File: src/rtl/if_stage.sv
// Instruction-fetch stage: owns the fetch PC, runs a single-outstanding
// request/grant/response port to instruction memory and drives the IF/ID bus.
//
// state | meaning
// ------+-----------------------------------------------------------------
// IDLE  | no transaction outstanding; request fetch_pc when skid is empty
// WAIT  | one granted transaction in flight; response dropped if kill set
module if_stage #(
   parameter logic [31:0] RESET_PC  = 32'h0000_0000,
   parameter int          IF_ID_BUS = 64,
   parameter logic [31:0] NOP_INST  = 32'h0000_0013
) (
   input  logic                 clk,
   input  logic                 rst,
   input  logic                 stall_i,
   input  logic                 br_taken_i,
   input  logic [31:0]          br_target_i,
   output logic                 imem_req,
   output logic [31:0]          imem_addr,
   input  logic                 imem_gnt,
   input  logic                 imem_rvalid,
   input  logic [31:0]          imem_rdata,
   output logic [IF_ID_BUS-1:0] if_id_bus_out
);

   typedef enum logic {
      S_IDLE = 1'b0,
      S_WAIT = 1'b1
   } state_t;

   state_t      state_q, state_d;
   logic [31:0] fetch_pc_q, fetch_pc_d;
   logic [31:0] req_pc_q, req_pc_d;
   logic        kill_q, kill_d;
   logic [31:0] out_inst_q, out_inst_d;
   logic [31:0] out_pc_q, out_pc_d;
   logic        skid_vld_q, skid_vld_d;
   logic [31:0] skid_inst_q, skid_inst_d;
   logic [31:0] skid_pc_q, skid_pc_d;

   logic        granted;
   logic        rsp_fire;
   logic        rsp_take;
   logic        consume;
   logic        pend_after;

   always_comb begin
      imem_req   = (state_q == S_IDLE) && !skid_vld_q && !rst;
      imem_addr  = fetch_pc_q;
      granted    = imem_req && imem_gnt;
      rsp_fire   = (state_q == S_WAIT) && imem_rvalid;
      rsp_take   = rsp_fire && !kill_q;
      consume    = !stall_i;
      // a transaction is still owed to us after this edge
      pend_after = ((state_q == S_WAIT) && !imem_rvalid) || granted;
   end

   always_comb begin
      state_d     = state_q;
      fetch_pc_d  = fetch_pc_q;
      req_pc_d    = req_pc_q;
      kill_d      = kill_q;
      out_inst_d  = out_inst_q;
      out_pc_d    = out_pc_q;
      skid_vld_d  = skid_vld_q;
      skid_inst_d = skid_inst_q;
      skid_pc_d   = skid_pc_q;

      case (state_q)
         S_IDLE: begin
            if (granted) begin
               state_d    = S_WAIT;
               fetch_pc_d = fetch_pc_q + 32'd4;
               req_pc_d   = fetch_pc_q;
            end
         end
         S_WAIT: begin
            if (rsp_fire) begin
               state_d = S_IDLE;
               kill_d  = 1'b0;
            end
         end
         default: state_d = S_IDLE;
      endcase

      if (consume) begin
         if (skid_vld_q) begin
            out_inst_d = skid_inst_q;
            out_pc_d   = skid_pc_q;
            skid_vld_d = 1'b0;
            if (rsp_take) begin
               skid_inst_d = imem_rdata;
               skid_pc_d   = req_pc_q;
               skid_vld_d  = 1'b1;
            end
         end else if (rsp_take) begin
            out_inst_d = imem_rdata;
            out_pc_d   = req_pc_q;
         end else begin
            out_inst_d = NOP_INST;
            out_pc_d   = 32'h0;
         end
      end else if (rsp_take) begin
         // output must stay bit-exact under stall, so the response parks in skid
         skid_inst_d = imem_rdata;
         skid_pc_d   = req_pc_q;
         skid_vld_d  = 1'b1;
      end

      if (br_taken_i) begin
         fetch_pc_d = {br_target_i[31:2], 2'b00};
         out_inst_d = NOP_INST;
         out_pc_d   = 32'h0;
         skid_vld_d = 1'b0;
         if (pend_after) begin
            state_d = S_WAIT;
            kill_d  = 1'b1;
         end else begin
            state_d = S_IDLE;
            kill_d  = 1'b0;
         end
      end
   end

   always_ff @(posedge clk) begin
      if (rst) begin
         state_q     <= pend_after ? S_WAIT : S_IDLE;
         kill_q      <= pend_after;
         fetch_pc_q  <= RESET_PC;
         req_pc_q    <= 32'h0;
         out_inst_q  <= NOP_INST;
         out_pc_q    <= 32'h0;
         skid_vld_q  <= 1'b0;
         skid_inst_q <= 32'h0;
         skid_pc_q   <= 32'h0;
      end else begin
         state_q     <= state_d;
         kill_q      <= kill_d;
         fetch_pc_q  <= fetch_pc_d;
         req_pc_q    <= req_pc_d;
         out_inst_q  <= out_inst_d;
         out_pc_q    <= out_pc_d;
         skid_vld_q  <= skid_vld_d;
         skid_inst_q <= skid_inst_d;
         skid_pc_q   <= skid_pc_d;
      end
   end

   assign if_id_bus_out = {out_inst_q, out_pc_q};

endmodule

File: config.mk
export PLATFORM = asap7
export DESIGN_NAME = if_stage
export DESIGN_NICKNAME = d
export VERILOG_FILES = /design/src/rtl/if_stage.sv
export SDC_FILE = /design/constraint.sdc
export NUM_CORES = 1
export LEC_CHECK = 0
export BUFFER_PORTS_ARGS = -buffer_cell BUFx2_ASAP7_75t_R
export CORE_MARGIN = 1.2
export CORE_UTILIZATION = 50
export CORNER = WC
export DETAILED_ROUTE_END_ITERATION = 10
export GPL_ROUTABILITY_DRIVEN = 0
export PLACE_DENSITY = 0.73
export SLEW_MARGIN = 20
export SYNTH_ARGS = -nofsm -noshare
export SYNTH_HDL_FRONTEND = slang
export SYNTH_SLANG_ARGS = --single-unit
File: constraint.sdc
# times in ps, capacitances in fF
create_clock -name clk -period 742 [get_ports clk]
set_input_delay 37.1 -clock clk [delete_from_list [all_inputs] [get_ports clk]]
set_output_delay 37.1 -clock clk [all_outputs]
set_load 0.5 [all_outputs]
File: asap7_excerpts/config.mk
# Excerpt of asap7/config.mk
# A value set with ?= is a default, which the design's own settings replace.
export DONT_USE_CELLS          = *x1p*_ASAP7* *xp*_ASAP7*
export DONT_USE_CELLS          += SDF* ICG*
export IO_PLACER_H             ?= M4
export IO_PLACER_V             ?= M5
export MIN_ROUTING_LAYER       ?= M2
export MIN_CLK_ROUTING_LAYER   ?= M4
export MAX_ROUTING_LAYER       ?= M7
File: asap7_excerpts/tech.lef
# Excerpt of asap7/lef/asap7_tech_1x_201209.lef
LAYER M2
  TYPE ROUTING ;
  DIRECTION HORIZONTAL ;
  WIDTH 0.018 ;
  PITCH 0.045 0.036 ;
END M2
LAYER M3
  TYPE ROUTING ;
  DIRECTION VERTICAL ;
  PITCH 0.036 ;
  WIDTH 0.018 ;
END M3
LAYER M4
  TYPE ROUTING ;
  DIRECTION HORIZONTAL ;
  PITCH 0.048 ;
  WIDTH 0.024 ;
END M4
LAYER M5
  TYPE ROUTING ;
  DIRECTION VERTICAL ;
  PITCH 0.048 ;
  WIDTH 0.024 ;
END M5
LAYER M6
  TYPE ROUTING ;
  DIRECTION HORIZONTAL ;
  PITCH 0.064 ;
  WIDTH 0.032 ;
END M6
LAYER M7
  TYPE ROUTING ;
  DIRECTION VERTICAL ;
  PITCH 0.064 ;
  WIDTH 0.032 ;
  TYPE ROUTING ;
  DIRECTION VERTICAL ;
END M7
# Excerpt of asap7/lef/asap7sc7p5t_28_R_1x_220121a.lef
SITE asap7sc7p5t
  CLASS CORE ;
  SIZE 0.054 BY 0.270 ;
END asap7sc7p5t
File: asap7_excerpts/setRC.tcl
# Excerpt of asap7/setRC.tcl
# kohm/um and fF/um, for estimates until the routed wires are extracted.
set_layer_rc -layer M2 -resistance 4.62311E-02 -capacitance 1.84542E-01
set_layer_rc -layer M3 -resistance 3.63251E-02 -capacitance 1.53955E-01
set_layer_rc -layer M4 -resistance 2.03083E-02 -capacitance 1.89434E-01
set_layer_rc -layer M5 -resistance 1.93005E-02 -capacitance 1.71593E-01
set_layer_rc -layer M6 -resistance 1.18619E-02 -capacitance 1.76146E-01
set_layer_rc -layer M7 -resistance 1.25311E-02 -capacitance 1.47030E-01
set_wire_rc -signal -resistance 3.23151E-02 -capacitance 1.73323E-01
set_wire_rc -clock -resistance 5.13971E-02 -capacitance 1.44549E-01
File: asap7_excerpts/cells.lib
/* An excerpt, not the whole library; the values are those that the flow read. Cells: for some kinds
   of gate, the type with the most total area after synthesis of run 1. It also covers part of the
   worst setup path after synthesis of run 1. Delay tables are given for some arcs of that path.
   Further tables are examples, with their first few index points only. All files have the units and
   conditions of the first. Everything else is left out. */
/* asap7/lib/NLDM/asap7sc7p5t_INVBUF_RVT_SS_nldm_220122.lib.gz */
library (asap7sc7p5t_INVBUF_RVT_SS_nldm_211120) {
  delay_model : table_lookup;
  capacitive_load_unit (1,ff);
  leakage_power_unit : "1pW";
  time_unit : "1ps";
  voltage_unit : "1V";
  nom_temperature : 100;
  nom_voltage : 0.63;
  operating_conditions (PVT_0P63V_100C) {
    process : 1;
    temperature : 100;
    voltage : 0.63;
  }
  lu_table_template (delay_template_7x7_x1) {
    variable_1 : input_net_transition;
    variable_2 : total_output_net_capacitance;
  }
  cell (BUFx2_ASAP7_75t_R) {
    area : 0.0729;
    leakage_power () {
      value : 1885.9;
    }
    pin (Y) {
      direction : output;
      function : "A";
    }
    pin (A) {
      direction : input;
      capacitance : 0.5065;
      rise_capacitance : 0.5065;
      fall_capacitance : 0.506375;
    }
  }
  cell (BUFx6f_ASAP7_75t_R) {
    area : 0.1458;
    pin (Y) {
      direction : output;
      function : "A";
      timing () {
        related_pin : "A";
        timing_sense : positive_unate;
        timing_type : combinational;
        cell_fall (delay_template_7x7_x1) {
          index_1 ("5, 10, 20, 40, 80, 160, 320");
          index_2 ("2.88, 5.76, 11.52, 23.04, 46.08, 92.16, 184.32");
          values ( \
            "23.4347, 26.8166, 32.4494, 42.4492, 61.4884, 99.0754, 174.014", \
            "25.3251, 28.6431, 34.2268, 44.2316, 63.2571, 100.827, 175.808", \
            "28.8082, 32.1925, 37.8381, 47.8333, 66.8814, 104.484, 179.415", \
            "35.6888, 39.0962, 44.7122, 54.6717, 73.7153, 111.175, 186.126", \
            "45.8207, 49.4843, 55.4354, 65.6246, 84.6795, 122.125, 197.015", \
            "59.1864, 63.2342, 69.599, 80.1976, 99.4632, 136.81, 211.456", \
            "76.2117, 80.7925, 87.8708, 99.0524, 118.571, 156.154, 230.7" \
          );
        }
      }
    }
    pin (A) {
      direction : input;
      capacitance : 1.11924;
      rise_capacitance : 1.11924;
      fall_capacitance : 1.11802;
    }
  }
}
/* asap7/lib/NLDM/asap7sc7p5t_OA_RVT_SS_nldm_211120.lib.gz */
library (asap7sc7p5t_OA_RVT_SS_nldm_211120) {
  power_lut_template (power_template_7x7_x1) {
    variable_1 : input_transition_time;
    variable_2 : total_output_net_capacitance;
  }
  cell (OA211x2_ASAP7_75t_R) {
    area : 0.11664;
    leakage_power () {
      value : 2244.72;
    }
    pin (Y) {
      direction : output;
      function : "(A1 * B * C) + (A2 * B * C)";
      internal_power () {
        related_pin : "C";
        when : "(!A1 * A2 * B)";
        rise_power (power_template_7x7_x1) {
          index_1 ("5, 10, 20");
          index_2 ("1.44, 2.88, 5.76");
          values ( \
            "0.144204, 0.147983, 0.153356", \
            "0.143526, 0.147316, 0.152739", \
            "0.142332, 0.146423, 0.15177" \
          );
        }
      }
    }
    pin (A1) {
      direction : input;
      capacitance : 0.452518;
      rise_capacitance : 0.450054;
      fall_capacitance : 0.452518;
    }
    pin (A2) {
      direction : input;
      capacitance : 0.481403;
      rise_capacitance : 0.481403;
      fall_capacitance : 0.480953;
    }
    pin (B) {
      direction : input;
      capacitance : 0.364942;
      rise_capacitance : 0.364942;
      fall_capacitance : 0.359935;
    }
    pin (C) {
      direction : input;
      capacitance : 0.375156;
      rise_capacitance : 0.375156;
      fall_capacitance : 0.368269;
    }
  }
}
/* asap7/lib/NLDM/asap7sc7p5t_SEQ_RVT_SS_nldm_220123.lib */
library (asap7sc7p5t_SEQ_RVT_SS_nldm_220123) {
  lu_table_template (delay_template_7x7) {
    variable_1 : input_net_transition;
    variable_2 : total_output_net_capacitance;
  }
  power_lut_template (passive_power_template_7x1) {
    variable_1 : input_transition_time;
  }
  cell (DFFHQNx1_ASAP7_75t_R) {
    area : 0.2916;
    leakage_power () {
      value : 3148.24;
    }
    pin (QN) {
      direction : output;
      function : "IQN";
      timing () {
        related_pin : "CLK";
        timing_sense : non_unate;
        timing_type : rising_edge;
        cell_fall (delay_template_7x7) {
          index_1 ("5, 10, 20, 40, 80, 160, 320");
          index_2 ("0.72, 1.44, 2.88, 5.76, 11.52, 23.04, 46.08");
          values ( \
            "68.9433, 77.2515, 90.3294, 109.369, 140.568, 197.644, 309.42", \
            "70.7562, 79.0601, 92.1511, 111.196, 142.39, 199.458, 311.233", \
            "74.375, 82.6789, 95.7604, 114.813, 145.952, 203.077, 314.854", \
            "81.2066, 89.5065, 102.591, 121.647, 152.842, 209.916, 321.694", \
            "91.8459, 100.137, 113.216, 132.27, 163.476, 220.554, 332.333", \
            "106.723, 115.02, 128.135, 147.19, 178.431, 235.508, 347.295", \
            "127.73, 135.986, 149.019, 168.13, 199.333, 256.593, 368.331" \
          );
        }
      }
    }
    pin (CLK) {
      direction : input;
      capacitance : 0.446638;
      rise_capacitance : 0.446567;
      fall_capacitance : 0.446638;
      internal_power () {
        when : "(!D * !QN)";
        fall_power (passive_power_template_7x1) {
          index_1 ("5, 10, 20");
          values ( \
            "0.451302, 0.449199, 0.445102" \
          );
        }
      }
    }
    pin (D) {
      direction : input;
      capacitance : 0.524726;
      rise_capacitance : 0.524726;
      fall_capacitance : 0.518657;
    }
    ff (IQN,IQNN) {
      clocked_on : "CLK";
      next_state : "!D";
    }
  }
}
/* asap7/lib/NLDM/asap7sc7p5t_SIMPLE_RVT_SS_nldm_211120.lib.gz */
library (asap7sc7p5t_SIMPLE_RVT_SS_nldm_211120) {
  lu_table_template (delay_template_7x7_x1) {
    variable_1 : input_net_transition;
    variable_2 : total_output_net_capacitance;
  }
  cell (OR5x1_ASAP7_75t_R) {
    area : 0.11664;
    pin (Y) {
      direction : output;
      function : "(A) + (B) + (C) + (D) + (E)";
      timing () {
        related_pin : "E";
        timing_sense : positive_unate;
        timing_type : combinational;
        cell_fall (delay_template_7x7_x1) {
          index_1 ("5, 10, 20, 40, 80, 160, 320");
          index_2 ("0.72, 1.44, 2.88, 5.76, 11.52, 23.04, 46.08");
          values ( \
            "70.6392, 77.7301, 88.9244, 106.953, 137.914, 195.008, 306.718", \
            "71.802, 78.8959, 90.0949, 108.141, 139.049, 196.184, 307.888", \
            "73.7134, 80.7947, 91.9709, 110.042, 140.961, 198.074, 309.776", \
            "76.7967, 83.8743, 95.0801, 113.129, 144.065, 201.161, 312.884", \
            "81.9727, 89.0235, 100.183, 118.266, 149.24, 206.321, 318.036", \
            "88.1221, 95.5176, 107.078, 125.597, 156.849, 214.146, 325.878", \
            "95.083, 102.879, 114.881, 134.086, 166.15, 224.027, 336.241" \
          );
        }
      }
    }
    pin (A) {
      direction : input;
      capacitance : 0.483058;
      rise_capacitance : 0.483058;
      fall_capacitance : 0.480976;
    }
    pin (B) {
      direction : input;
      capacitance : 0.434739;
      rise_capacitance : 0.428503;
      fall_capacitance : 0.434739;
    }
    pin (C) {
      direction : input;
      capacitance : 0.433194;
      rise_capacitance : 0.425076;
      fall_capacitance : 0.433194;
    }
    pin (D) {
      direction : input;
      capacitance : 0.434474;
      rise_capacitance : 0.424912;
      fall_capacitance : 0.434474;
    }
    pin (E) {
      direction : input;
      capacitance : 0.47167;
      rise_capacitance : 0.461119;
      fall_capacitance : 0.47167;
    }
  }
}
## Word-level counts from Yosys, hierarchy flattened

Index checks and enable logic that the tools add are counted.

- Bits in registers: 195

- Muxes and demuxes: 27
- Add/sub/neg operators: 1
- Bitwise operators: 1
- Reductions and logical operators: 19
- Equality and inequality tests: 2

Operator list:

| cell | count |
|---|---|
| $mux W32 | 13 |
| $add A32 B3 Y32 const B | 1 |
| $mux W1 | 13 |
| $logic_and A1 B1 Y1 | 6 |
| $reduce_and A2 Y1 | 3 |
| $reduce_bool A3 Y1 | 2 |
| $logic_not A1 Y1 | 4 |
| $reduce_bool A2 Y1 | 2 |
| $ne A2 B1 Y1 const B | 1 |
| $ne A2 B2 Y1 const B | 1 |
| $pmux W1 S2 | 1 |
| $reduce_or A2 Y1 | 1 |
| $logic_or A1 B1 Y1 | 1 |
| $not A1 Y1 | 1 |

## Longest topological paths before layout

Gate-level depths: netlist of run 1.

- Depth after elaboration: 8
- Gate-level depth with buffers: 8
- Depth with buffers taken out: 5

## Worst setup path before layout of run 1

Ideal clock, no wire load.

- Path type: register to register
- From: register fetch_pc_q[19], in the netlist imem_addr[19]
- To: register fetch_pc_q[29], in the netlist imem_addr[29]
- Path buffers: 2
- Cell stages (with the launch flop): 8
- Data required time: 733.8 ps
- Slack: 265.4 ps
- Clock period less this slack: 476.6 ps
- Arrival time: 468.4 ps
- Path through: DFFHQNx1 BUFx6f OR4x1 OR5x1 OR5x1 OR2x2 AO32x1 BUFx3

- Cells in the longest elaborated chain, start to end: 4

Ends and longest elaborated chain:

| element | RTL line | text |
|---|---|---|
| start: declaration | 32 | `logic [31:0] fetch_pc_q, fetch_pc_d;` |
| start signal: assignment | 139 | `fetch_pc_q <= fetch_pc_d;` |
| $add A32 B3 Y32 | 73 | `fetch_pc_d = fetch_pc_q + 32'd4;` |
| $mux W32 | 71 | `if (granted) begin` |
| $mux W32 | 69 | `case (state_q)` |
| $mux W32 | 110 | `if (br_taken_i) begin` |

Every way passes these cells. The select of a mux whose other input is x is not followed.
A chain may end at the register's enable or synchronous reset.

## Worst setup path in the final report of run 1

- From: register skid_vld_q
- To: register fetch_pc_q[15], in the netlist imem_addr[15]

- Cells in the longest elaborated chain, start to end: 6

Ends and longest elaborated chain:

| element | RTL line | text |
|---|---|---|
| start: declaration | 37 | `logic skid_vld_q, skid_vld_d;` |
| start signal: assignment | 143 | `skid_vld_q <= skid_vld_d;` |
| $logic_not A1 Y1 | 48 | `imem_req = (state_q == S_IDLE) && !skid_vld_q && !rst;` |
| $logic_and A1 B1 Y1 (2 in series) | 48 |  |
| $logic_and A1 B1 Y1 | 50 | `granted = imem_req && imem_gnt;` |
| $reduce_bool A2 Y1 (no line) | - |  |
| $reduce_and A2 Y1 (no line) | - |  |

Every way passes these cells.

## Cells and area after synthesis of run 1, for the excerpt's cell types

Instances and area:

| cell type | count | area (um^2) |
|---|---|---|
| DFFHQNx1 | 187 | 54.529 |
| OA211x2 | 159 | 18.546 |
| BUFx2 | 251 | 18.298 |
| OR5x1 | 4 | 0.467 |
| BUFx6f | 1 | 0.146 |
| other types (20) | 523 | 44.484 |
| total | 1125 | 136.469 |

## Worst setup path after synthesis of run 1, arc by arc

Ideal clock, no wire load.

- Path type: register to register
- Launch clock arrival: 0.0 ps

Arc by arc:

| cell type | pins | transitions | input transition (ps) | fanout | output load (fF) | arc delay (ps) | arrival at the output (ps) |
|---|---|---|---|---|---|---|---|
| DFFHQNx1 | CLK -> QN | rise -> fall | 0.0 | 1 | 1.12 | 71.7 | 71.7 |
| BUFx6f | A -> Y | fall -> fall | 35.8 | 7 | 4.81 | 36.5 | 108.3 |
| OR4x1 | B -> Y | fall -> fall | 16.0 | 3 | 1.45 | 61.9 | 170.2 |
| OR5x1 | E -> Y | fall -> fall | 31.1 | 4 | 1.98 | 86.7 | 256.9 |
| OR5x1 | D -> Y | fall -> fall | 40.1 | 5 | 3.31 | 96.9 | 353.8 |
| OR2x2 | B -> Y | fall -> fall | 53.4 | 1 | 0.38 | 44.5 | 398.3 |
| AO32x1 | A2 -> Y | fall -> fall | 13.4 | 1 | 0.59 | 43.1 | 441.4 |
| BUFx3 | A -> Y | fall -> fall | 17.4 | 1 | 0.52 | 27.0 | 468.4 |

- Arrival time: 468.4 ps
- Data required time: 733.8 ps
- Slack: 265.4 ps

==> impl_metrics.toml, run 1 <==
[sta]
setup-violations-final = 0
timing_hold_violations_final = 0
maxClockFrequency_mhz = 1740
final-max-slew-violation-count = 0
timing.setup.tns_ps = 0
finalCriticalPeriod_ps = 575
final_critical_path_share_of_the_clock_period = 0.775
slew-limit-headroom = 0.258
skew_ps = 9.93
rsz0062_at_grt = "no"
worstMarginPinSlew_ps = 237

[final_layout]
share_of_layout_cells_above_drive_strength_1 = 0.450
final_cells = 1301
fin_nets = 1239
layout.filler_cells = 1415
flow.area_growth_from_synthesis_pct = 9.42
diodes = 0

[critical_path]
worstRegToRegCells = 7
regToRegEndpoint = "imem_addr[15]"
critPathArrivalTime_ps = 693
worstSetupStartpointType = "register"
setup_cp_type = "register to register"
largest_fanout_on_the_critical_path = 31
worst_setup_path_startpoint = "skid_vld_q"
regToRegSetupSlack_ps = 167
worstPathRequired_ps = 860
capturing_element_type_of_the_critical_path = "register"
worstReg2RegStart = "skid_vld_q"

[detailed_routing]
routed-via-count = 9418
m3_length_mm = 1.26
routed_via_density = 7.24
detail-route-antenna-nets = 0
detail_route.drc_violations = 0
route.m4.wl_um = 231
m2_length_mm = 1.19
postRouteWirelength_mm = 2.78
routed_wl_per_cell_um = 2.14
maxUsedRoutingLayer = "M5"
first_iter_violations = 361
dr.pass1.iters = 4

[global_routing]
pin_count_of_the_biggest_net_entering_global_routing = 80
grt_pass1_vias = 8765
grt_overflow = 0
first_pass_grt_wire_length_mm = 4.37
groute.usage.overall = 0.0918

[synthesis]
synth_top_flop_cell = "DFFHQNx1_ASAP7_75t_R"
synth.area.top_cells = "DFFHQNx1_ASAP7_75t_R 40%, OA211x2_ASAP7_75t_R 14%, BUFx2_ASAP7_75t_R 13%"
synth.cell_area_um2 = 136
postSynth.asyncResetShare = 0
netlist.top_cell.by_area = "DFFHQNx1_ASAP7_75t_R"
postSynthAreaPerCell_um2 = 0.121
synthesis.yosys.warnings = 1
netlist_instances = 1125
synth.distinct_cells = 25
ys_seq_area_frac = 0.400
synth.ff_latch_count = 187
synth_top_cell_area_share = 0.400

[power_and_ir_drop]
worst_ir_drop_vdd_mv = 1.67
p_leak_nw = 1860
p_per_area_nw_per_um2 = 3670

[place]
post-dp-hpwl_mm = 1.81
port-buffer-count = 160
numPlacedInstances = 1167

[floorplanning]
floorplan.initialDensity = 0.511
io_pins = 167
dieArea_um2 = 358
die_width_um = 18.9
row_count = 60
die_h_um = 18.9
floorplan.core_area_um2 = 267

[outcome]
run_status = "finished, final reports clean"

[worst_hold_path]
holdCritPathClass = "input port to register"
hold_end = "state_q"
holdCritStartpoint = "imem_rvalid"
whs_path_depth = 5

[clocking]
clk_root_buffer_cell = "BUFx4_ASAP7_75t_R"
cts-root-to-sink-buffers = 2
clk_pin_slew_worst_paths_ps = 27
numCtsBuffers = 17
post_cts_resized = 0
clkSinkCount = 187
clock_tree_from_tritoncts = "done"
htreeDepth = 4
insertion_delay_ps = 126
cts.repair_timing.setup_buffer_count = 0

[run]
timing.max_cap.violations = 0
-- worst max-delay path by stage --
stage,slack (ps),end
2_1_floorplan,265,imem_addr[29]
3_3_place_gp,214,imem_addr[2]
3_5_place_dp,210,imem_addr[2]
4_1_cts,178,imem_addr[15]
5_1_grt,152,imem_addr[15]
6_report,167,imem_addr[15]
-- cell usage after synthesis, types with 2 or more instances --
master,number
OR3x1_ASAP7_75t_R,23
AO32x1_ASAP7_75t_R,16
OAI22x1_ASAP7_75t_R,30
OAI21x1_ASAP7_75t_R,8
OR5x1_ASAP7_75t_R,4
AND3x1_ASAP7_75t_R,4
OR4x1_ASAP7_75t_R,19
XNOR2x2_ASAP7_75t_R,5
AND2x2_ASAP7_75t_R,15
AO22x1_ASAP7_75t_R,13
OR2x2_ASAP7_75t_R,38
DFFHQNx1_ASAP7_75t_R,187
OA21x2_ASAP7_75t_R,4
OA211x2_ASAP7_75t_R,159
AO221x1_ASAP7_75t_R,39
BUFx2_ASAP7_75t_R,251
INVx1_ASAP7_75t_R,167
AOI21x1_ASAP7_75t_R,2
NOR2x1_ASAP7_75t_R,22
NAND2x1_ASAP7_75t_R,108
AND4x1_ASAP7_75t_R,2
AO21x1_ASAP7_75t_R,6
-- final cells by class --
class,count,area [um2],area share
multi-input cells,517,56.1,0.375
flip-flops and latches,187,54.5,0.365
repair buffers,275,20.9,0.140
inverters,167,7.36,0.0493
clock buffers,25,5.50,0.0368
well taps,120,3.50,0.0234
clock inverters,6,1.28,0.00859
tie cells,4,0.175,0.00117
-- registers in the layout, summed over array words and instances, names as in the netlist, 30 cells and up --
register and flops:
out_inst_q 32, skid_inst_q 32, imem_addr 30, out_pc_q 30, req_pc_q 30, skid_pc_q 30
-- layout by cell type, fill, tap and decap left out, types with 22 or more instances in the layout --
master                count
AO221x1_ASAP7_75t_R      39
NAND2x1_ASAP7_75t_R     108
OR2x2_ASAP7_75t_R        38
OR3x1_ASAP7_75t_R        23
NOR2x1_ASAP7_75t_R       22
DFFHQNx1_ASAP7_75t_R    186
OA211x2_ASAP7_75t_R     159
BUFx2_ASAP7_75t_R       265
INVx1_ASAP7_75t_R       164
OAI22x1_ASAP7_75t_R      30
-- critical path, cell delays in order (launching register included) --
cell and delay [ps]:
DFFHQNx2_ASAP7_75t_R 132, NAND2x1_ASAP7_75t_R 50, OR3x1_ASAP7_75t_R 106, BUFx5_ASAP7_75t_R 103
OR3x1_ASAP7_75t_R 46, XNOR2x2_ASAP7_75t_R 55, AO22x1_ASAP7_75t_R 40, BUFx2_ASAP7_75t_R 30
-- stage by stage --
stage / hold WS, ps / total power [mW] / setup slack, ps / instance area, um2 / utilization
floorplan: 31.7 / 0.326 / 265 / 137 / -
global placement: 64.1 / 0.331 / 214 / 134 / 0.504
detailed placement: 65.4 / 0.332 / 210 / 134 / 0.504
CTS: 0.610 / 0.550 / 178 / 148 / 0.556
global route: 0.608 / 0.562 / 152 / 149 / 0.560
finish: 5.59 / 0.548 / 167 / 149 / 0.560
-- layer usage --
metal	vias up	track usage
M1	3718	-
M2	5018	0.225
M3	568	0.174
M4	114	0.0252
M5	0	0.0265
M6	0	0
M7	-	0
-- cells by family after synthesis --
| logic type | synth area share |
|---|---|
| AOI/OAI and AO/OA | 0.251 |
| xor gates and xnor gates | 0.00588 |
| buffers and inverters | 0.189 |
| DFF | 0.400 |
| other | 0.000321 |
| and+or+nand+nor | 0.154 |
-- power by group --
group / internal (mW) / switching, mW / total, mW
Sequential: 0.251 / 0.0108 / 0.262
Clock: 0.127 / 0.0901 / 0.217
Combinational: 0.0363 / 0.0314 / 0.0689
-- timing repair --
item,CTS,global route
setup endpoints to repair,0,0
endpoints found under the hold margin,92,1
hold buffers,98,1
No activity file was read; power rests on OpenSTA's default activity.
==> run 2, diff against run 1 <==
--- a/config.mk
+++ b/config.mk
@@ -11,7 +11,7 @@
 export CORNER = WC
 export DETAILED_ROUTE_END_ITERATION = 10
 export GPL_ROUTABILITY_DRIVEN = 0
-export PLACE_DENSITY = 0.73
+export PLACE_DENSITY = 0.76
 export SLEW_MARGIN = 20
 export SYNTH_ARGS = -nofsm -noshare
 export SYNTH_HDL_FRONTEND = slang
==> constraint.sdc (replaced) <==
# times in ps, capacitances in fF
create_clock -name clk -period 480 [get_ports clk]
set_input_delay 24 -clock clk [delete_from_list [all_inputs] [get_ports clk]]
set_output_delay 24 -clock clk [all_outputs]
set_load 0.5 [all_outputs]
==> run 2 against run 1 <==
  * Hold slack worse by 1.3 ps
  * Combinational power rose by 68%
  * Global-route usage fell by 0.12 points
  * First-iteration DRC count shrank 2.8%
  * Setup slack got worse by 160 ps
  * Clock skew down 0.18 ps
  * Total power increased by 55%
  * Clock power up 53%
  * Utilization increased by 1.6 points
  * Sequential share of layout area down 1.0 points
  * Maximum frequency increased by 23%
  * Register-to-register slack got worse by 160 ps
==> impl_metrics.toml, run 2 (synthesis results as in run 1) <==
[outcome]
run_status = "finished, final reports clean"

[detailed_routing]
m2_length_mm = 1.10
routed_via_density = 7.14
routed-via-count = 9709
first_iter_violations = 351
detail_route.drc_violations = 0
routed_wl_per_cell_um = 2.03
dr.pass1.iters = 6
m3_length_mm = 1.27
detail-route-antenna-nets = 0
postRouteWirelength_mm = 2.76
route.m4.wl_um = 283

[floorplanning]
floorplan.initialDensity = 0.511
io_pins = 167
dieArea_um2 = 358
floorplan.core_area_um2 = 267
row_count = 60
die_h_um = 18.9
die_width_um = 18.9

[place]
postPlaceCellArea_um2 = 137
preCtsSetupSlack_ps = 24.9
port-buffer-count = 160
post-dp-hpwl_mm = 1.84
numPlacedInstances = 1194

[critical_path]
crit_buf_inv = 0
critPathMaxStageDelay_ps = 101
worstPathCellList = "OR4x1, OR5x1, OR5x1, OA211x2, AO221x1"
worstPathRequired_ps = 595
worstReg2RegStart = "imem_addr[21]"
largest_fanout_on_the_critical_path = 5
worstSetupStartpointType = "register"
critical-path-top-delay-family = "simple AND/OR/NAND/NOR gates"
critPathArrivalTime_ps = 583
worst_setup_path_startpoint = "imem_addr[21]"
timing.critical_path.mode_cell = "OR5x1_ASAP7_75t_R"
setup_cp_type = "register to register"
crit_path_top_delay_cell = "OR5x1_ASAP7_75t_R"
capturing_element_type_of_the_critical_path = "register"

[clocking]
cts.repair_timing.setup_buffer_count = 0
clk_root_buffer_cell = "BUFx4_ASAP7_75t_R"
insertion_delay_ps = 127
clk_pin_slew_worst_paths_ps = 30
htreeDepth = 4
clkSinkCount = 187
cts-root-to-sink-buffers = 2
numCtsBuffers = 17
clock_tree_from_tritoncts = "done"

[final_layout]
most-common-layout-cells = "318 x BUFx2_ASAP7_75t_R, 186 x DFFHQNx1_ASAP7_75t_R, 164 x INVx1_ASAP7_75t_R"
mostFrequentLayoutCell = "BUFx2_ASAP7_75t_R"
diodes = 0
reg_top3 = "out_inst_q: 32 flops, skid_inst_q: 32 flops"
final_area_um2 = 154
layout.filler_cells = 1365
flow.area_growth_from_synthesis_pct = 12.6
share_of_layout_cells_above_drive_strength_1 = 0.476
regArea_um2 = 54.5
utilization = 0.576
fin_nets = 1297
final_cells = 1360
multiInputGateArea_um2 = 56.1

[global_routing]
first_pass_grt_wire_length_mm = 4.36
pin_count_of_the_biggest_net_entering_global_routing = 121
groute.usage.overall = 0.0906
grt_overflow = 0
grt_pass1_vias = 8920

[run]
timing.max_cap.violations = 0

[sta]
setup_slack_ps = 12.0
final_critical_path_share_of_the_clock_period = 0.975
final-max-slew-violation-count = 0
worstMarginPinSlew_ps = 230
timing.setup.tns_ps = 0
timing_hold_violations_final = 0
maxClockFrequency_mhz = 2140
finalHoldWorstSlack_ps = 4.25
skew_ps = 9.75
finalCriticalPeriod_ps = 468
rsz0062_at_grt = "no"
setup-violations-final = 0
slew-limit-headroom = 0.282

[power_and_ir_drop]
worst_ir_drop_vdd_mv = 2.60
p_per_area_nw_per_um2 = 5520
report.power.total_uw = 848
p_leak_nw = 1920

[worst_hold_path]
holdCritPathClass = "input port to register"
holdCritStartpoint = "imem_rdata[29]"
==> run 2: cell count changes in the layout (fill, tap and decap cells not counted), moves of 2 or more <==
| cell | before | now |
|---|---|---|
| BUFx10_ASAP7_75t_R | 18 | 16 |
| INVx6_ASAP7_75t_R | 1 | 4 |
| BUFx12f_ASAP7_75t_R | 2 | 0 |
| CKINVDCx6p67_ASAP7_75t_R | 0 | 2 |
| BUFx6f_ASAP7_75t_R | 0 | 6 |
| BUFx2_ASAP7_75t_R | 265 | 318 |
==> run 2: timing repair <==
action | in CTS | in global routing
hold buffers | 127 | 7
endpoints found under the hold margin | 96 | 7
resized for setup | 0 | 0
==> run 2: worst min-delay path: stages <==
cell and delay [ps]:
BUFx2_ASAP7_75t_R 19, BUFx2_ASAP7_75t_R 24, OR2x2_ASAP7_75t_R 25, OA211x2_ASAP7_75t_R 32
==> run 2: layout make-up <==
cell class              instances  area share
repair buffers                333       0.162
multi-input cells             517       0.365
inverters                     167      0.0479
tie cells                       4     0.00114
clock buffers                  21      0.0312
well taps                     120      0.0228
flip-flops and latches        187       0.355
clock inverters                11      0.0152
==> run 2: routing by layer <==
metal  track usage  part of all wire  vias up
M6               0                 0        0
M1               -                 -     3835
M7               0                 0        -
M4          0.0219              0.10      111
M2           0.223              0.40     5092
M5          0.0277             0.038        0
M3           0.172              0.46      671
==> run 2: power breakdown <==
part / total (mW) / switching (mW) / internal, mW
Combinational: 0.116 / 0.0532 / 0.0611
Clock: 0.331 / 0.149 / 0.181
Sequential: 0.402 / 0.0133 / 0.388
==> run 2: final timing paths <==
kind | slack (ps) | endpoint | cells past startpoint
worst min register to register | 107 | out_inst_q[4] | 2
worst min-delay path | 4 | skid_inst_q[29] | 4
worst max-delay path | 12 | imem_addr[30] | 5
worst max register to register | 12 | imem_addr[30] | 5
==> run 3, diff against run 2 <==
--- a/config.mk
+++ b/config.mk
@@ -12,6 +12,7 @@
 export DETAILED_ROUTE_END_ITERATION = 10
 export GPL_ROUTABILITY_DRIVEN = 0
 export PLACE_DENSITY = 0.76
+export REMOVE_ABC_BUFFERS = 1
 export SLEW_MARGIN = 20
 export SYNTH_ARGS = -nofsm -noshare
 export SYNTH_HDL_FRONTEND = slang
==> run 3 against run 2 <==
  * Routed wire length rose by 2.2%
  * Final area fell by 0.39%
  * Sequential power barely moved
  * Die area did not move
  * Critical path depth did not move
  * Largest power group unchanged
==> impl_metrics.toml, run 3 (synthesis results as in run 1) <==
[detailed_routing]
dr.pass1.iters = 5
postRouteWirelength_mm = 2.82
detail-route-antenna-nets = 0
routed_wl_per_cell_um = 2.07
first_iter_violations = 299
routed_via_density = 7.17
detail_route.drc_violations = 0
routed-via-count = 9779

[floorplanning]
die_width_um = 18.9
io_pins = 167
dieArea_um2 = 358
floorplan.core_area_um2 = 267
floorplan.initialDensity = 0.511
row_count = 60
die_h_um = 18.9

[power_and_ir_drop]
power_switching_share = 0.246
power_frac_seq = 0.478
p_leak_nw = 1910
worst_ir_drop_vdd_mv = 3.27
comb_power_share = 0.139
p_per_area_nw_per_um2 = 5480
report.power.total_uw = 838
power_switching_uw = 206
clock_power_share = 0.383
internal_power_uw = 631

[critical_path]
setup_cp_type = "register to register"
worstSetupStartpointType = "register"
regToRegSetupSlack_ps = 11
critPathArrivalTime_ps = 583
worstPathRequired_ps = 594
capturing_element_type_of_the_critical_path = "register"
regToRegEndpoint = "imem_addr[30]"
worstReg2RegStart = "imem_addr[21]"
largest_fanout_on_the_critical_path = 5
worstRegToRegCells = 5

[final_layout]
multiInputGateArea_um2 = 56.1
layout.filler_cells = 1365
flow.area_growth_from_synthesis_pct = 12.2
regArea_um2 = 54.6
share_of_layout_cells_above_drive_strength_1 = 0.476
fin_nets = 1302
utilization = 0.574
reg_top3 = "out_inst_q: 32 flops, skid_inst_q: 32 flops"
most-common-layout-cells = "325 x BUFx2_ASAP7_75t_R, 186 x DFFHQNx1_ASAP7_75t_R, 165 x INVx1_ASAP7_75t_R"
diodes = 0
mostFrequentLayoutCell = "BUFx2_ASAP7_75t_R"
final_cells = 1363

[outcome]
run_status = "finished, final reports clean"

[sta]
rsz0062_at_grt = "no"
worstMarginPinSlew_ps = 230
setup_slack_ps = 10.9
maxClockFrequency_mhz = 2130
finalCriticalPeriod_ps = 469
skew_ps = 9.40
final-max-slew-violation-count = 0
final_critical_path_share_of_the_clock_period = 0.977
slew-limit-headroom = 0.280
timing.setup.tns_ps = 0
setup-violations-final = 0
timing_hold_violations_final = 0

[clocking]
cts-root-to-sink-buffers = 2
insertion_delay_ps = 126
clk_pin_slew_worst_paths_ps = 29
clkSinkCount = 187
htreeDepth = 4
clk_root_buffer_cell = "BUFx4_ASAP7_75t_R"
post_cts_resized = 0
clock_tree_from_tritoncts = "done"
numCtsBuffers = 17

[worst_hold_path]
hold_end = "skid_inst_q[26]"
holdCritStartpoint = "imem_rdata[26]"
whs_path_depth = 4
holdCritPathClass = "input port to register"

[place]
preCtsSetupSlack_ps = 25.8
post-dp-hpwl_mm = 1.82
numPlacedInstances = 1197
port-buffer-count = 160

[global_routing]
first_pass_grt_wire_length_mm = 4.41
groute.usage.overall = 0.0927
grt_overflow = 0
grt_pass1_vias = 8734
pin_count_of_the_biggest_net_entering_global_routing = 121

[run]
timing.max_cap.violations = 0
-- run 3: through the flow --
step	hold WS (ps)	area, um2
floorplan	15.3	118
global placement	50.3	137
detailed placement	51.0	137
CTS	0.00268	152
global route	0.0278	153
finish	4.53	153
-- run 3: final cells by class --
| type | instances | share of cell area |
|---|---|---|
| multi-input cells | 517 | 0.366 |
| flip-flops and latches | 187 | 0.356 |
| repair buffers | 338 | 0.164 |
| inverters | 167 | 0.0480 |
| clock buffers | 22 | 0.0327 |
| well taps | 120 | 0.0229 |
| clock inverters | 8 | 0.00914 |
| tie cells | 4 | 0.00114 |
-- run 3: timing repair --
action,CTS,global route
endpoints found under the setup margin,0,0
hold buffers,116,20
setup buffers,0,0
endpoints found under the hold margin,96,20
-- run 3: worst max-delay path by stage --
stage	cells past startpoint	to	slack, ps	start
after detailed placement	5	imem_addr[30]	26	imem_addr[21]
after CTS	5	imem_addr[30]	14	imem_addr[21]
final	5	imem_addr[30]	11	imem_addr[21]
after global placement	5	imem_addr[30]	28	imem_addr[21]
after floorplan	4	skid_inst_q[10]	-709	skid_vld_q
after global routing	5	imem_addr[30]	3	imem_addr[21]
-- run 3: critical path, stage by stage (launching register included) --
cell and delay [ps]:
DFFHQNx1_ASAP7_75t_R 83, OR4x1_ASAP7_75t_R 72, OR5x1_ASAP7_75t_R 92, OR5x1_ASAP7_75t_R 101
OA211x2_ASAP7_75t_R 61, AO221x1_ASAP7_75t_R 48
-- run 3: metal layers --
layer | routed length (um) | vias to the layer above | track usage | part of all wire
M3 | 1350 | 648 | 0.185 | 0.48
M1 | - | 3843 | - | -
M6 | 0 | 0 | 0 | 0
M5 | 70 | 0 | 0.0218 | 0.025
M7 | 0 | - | 0 | 0
M2 | 1110 | 5212 | 0.219 | 0.39
M4 | 289 | 76 | 0.0263 | 0.10
-- run 3: power by group through the flow --
stage | sequential (mW) | clock [mW] | combinational, mW
final | 0.401 | 0.321 | 0.117
after floorplan | 0.415 | 0 | 0.0662
after CTS | 0.401 | 0.323 | 0.114
after global placement | 0.413 | 0 | 0.100
after detailed placement | 0.414 | 0 | 0.101
after global routing | 0.402 | 0.334 | 0.123
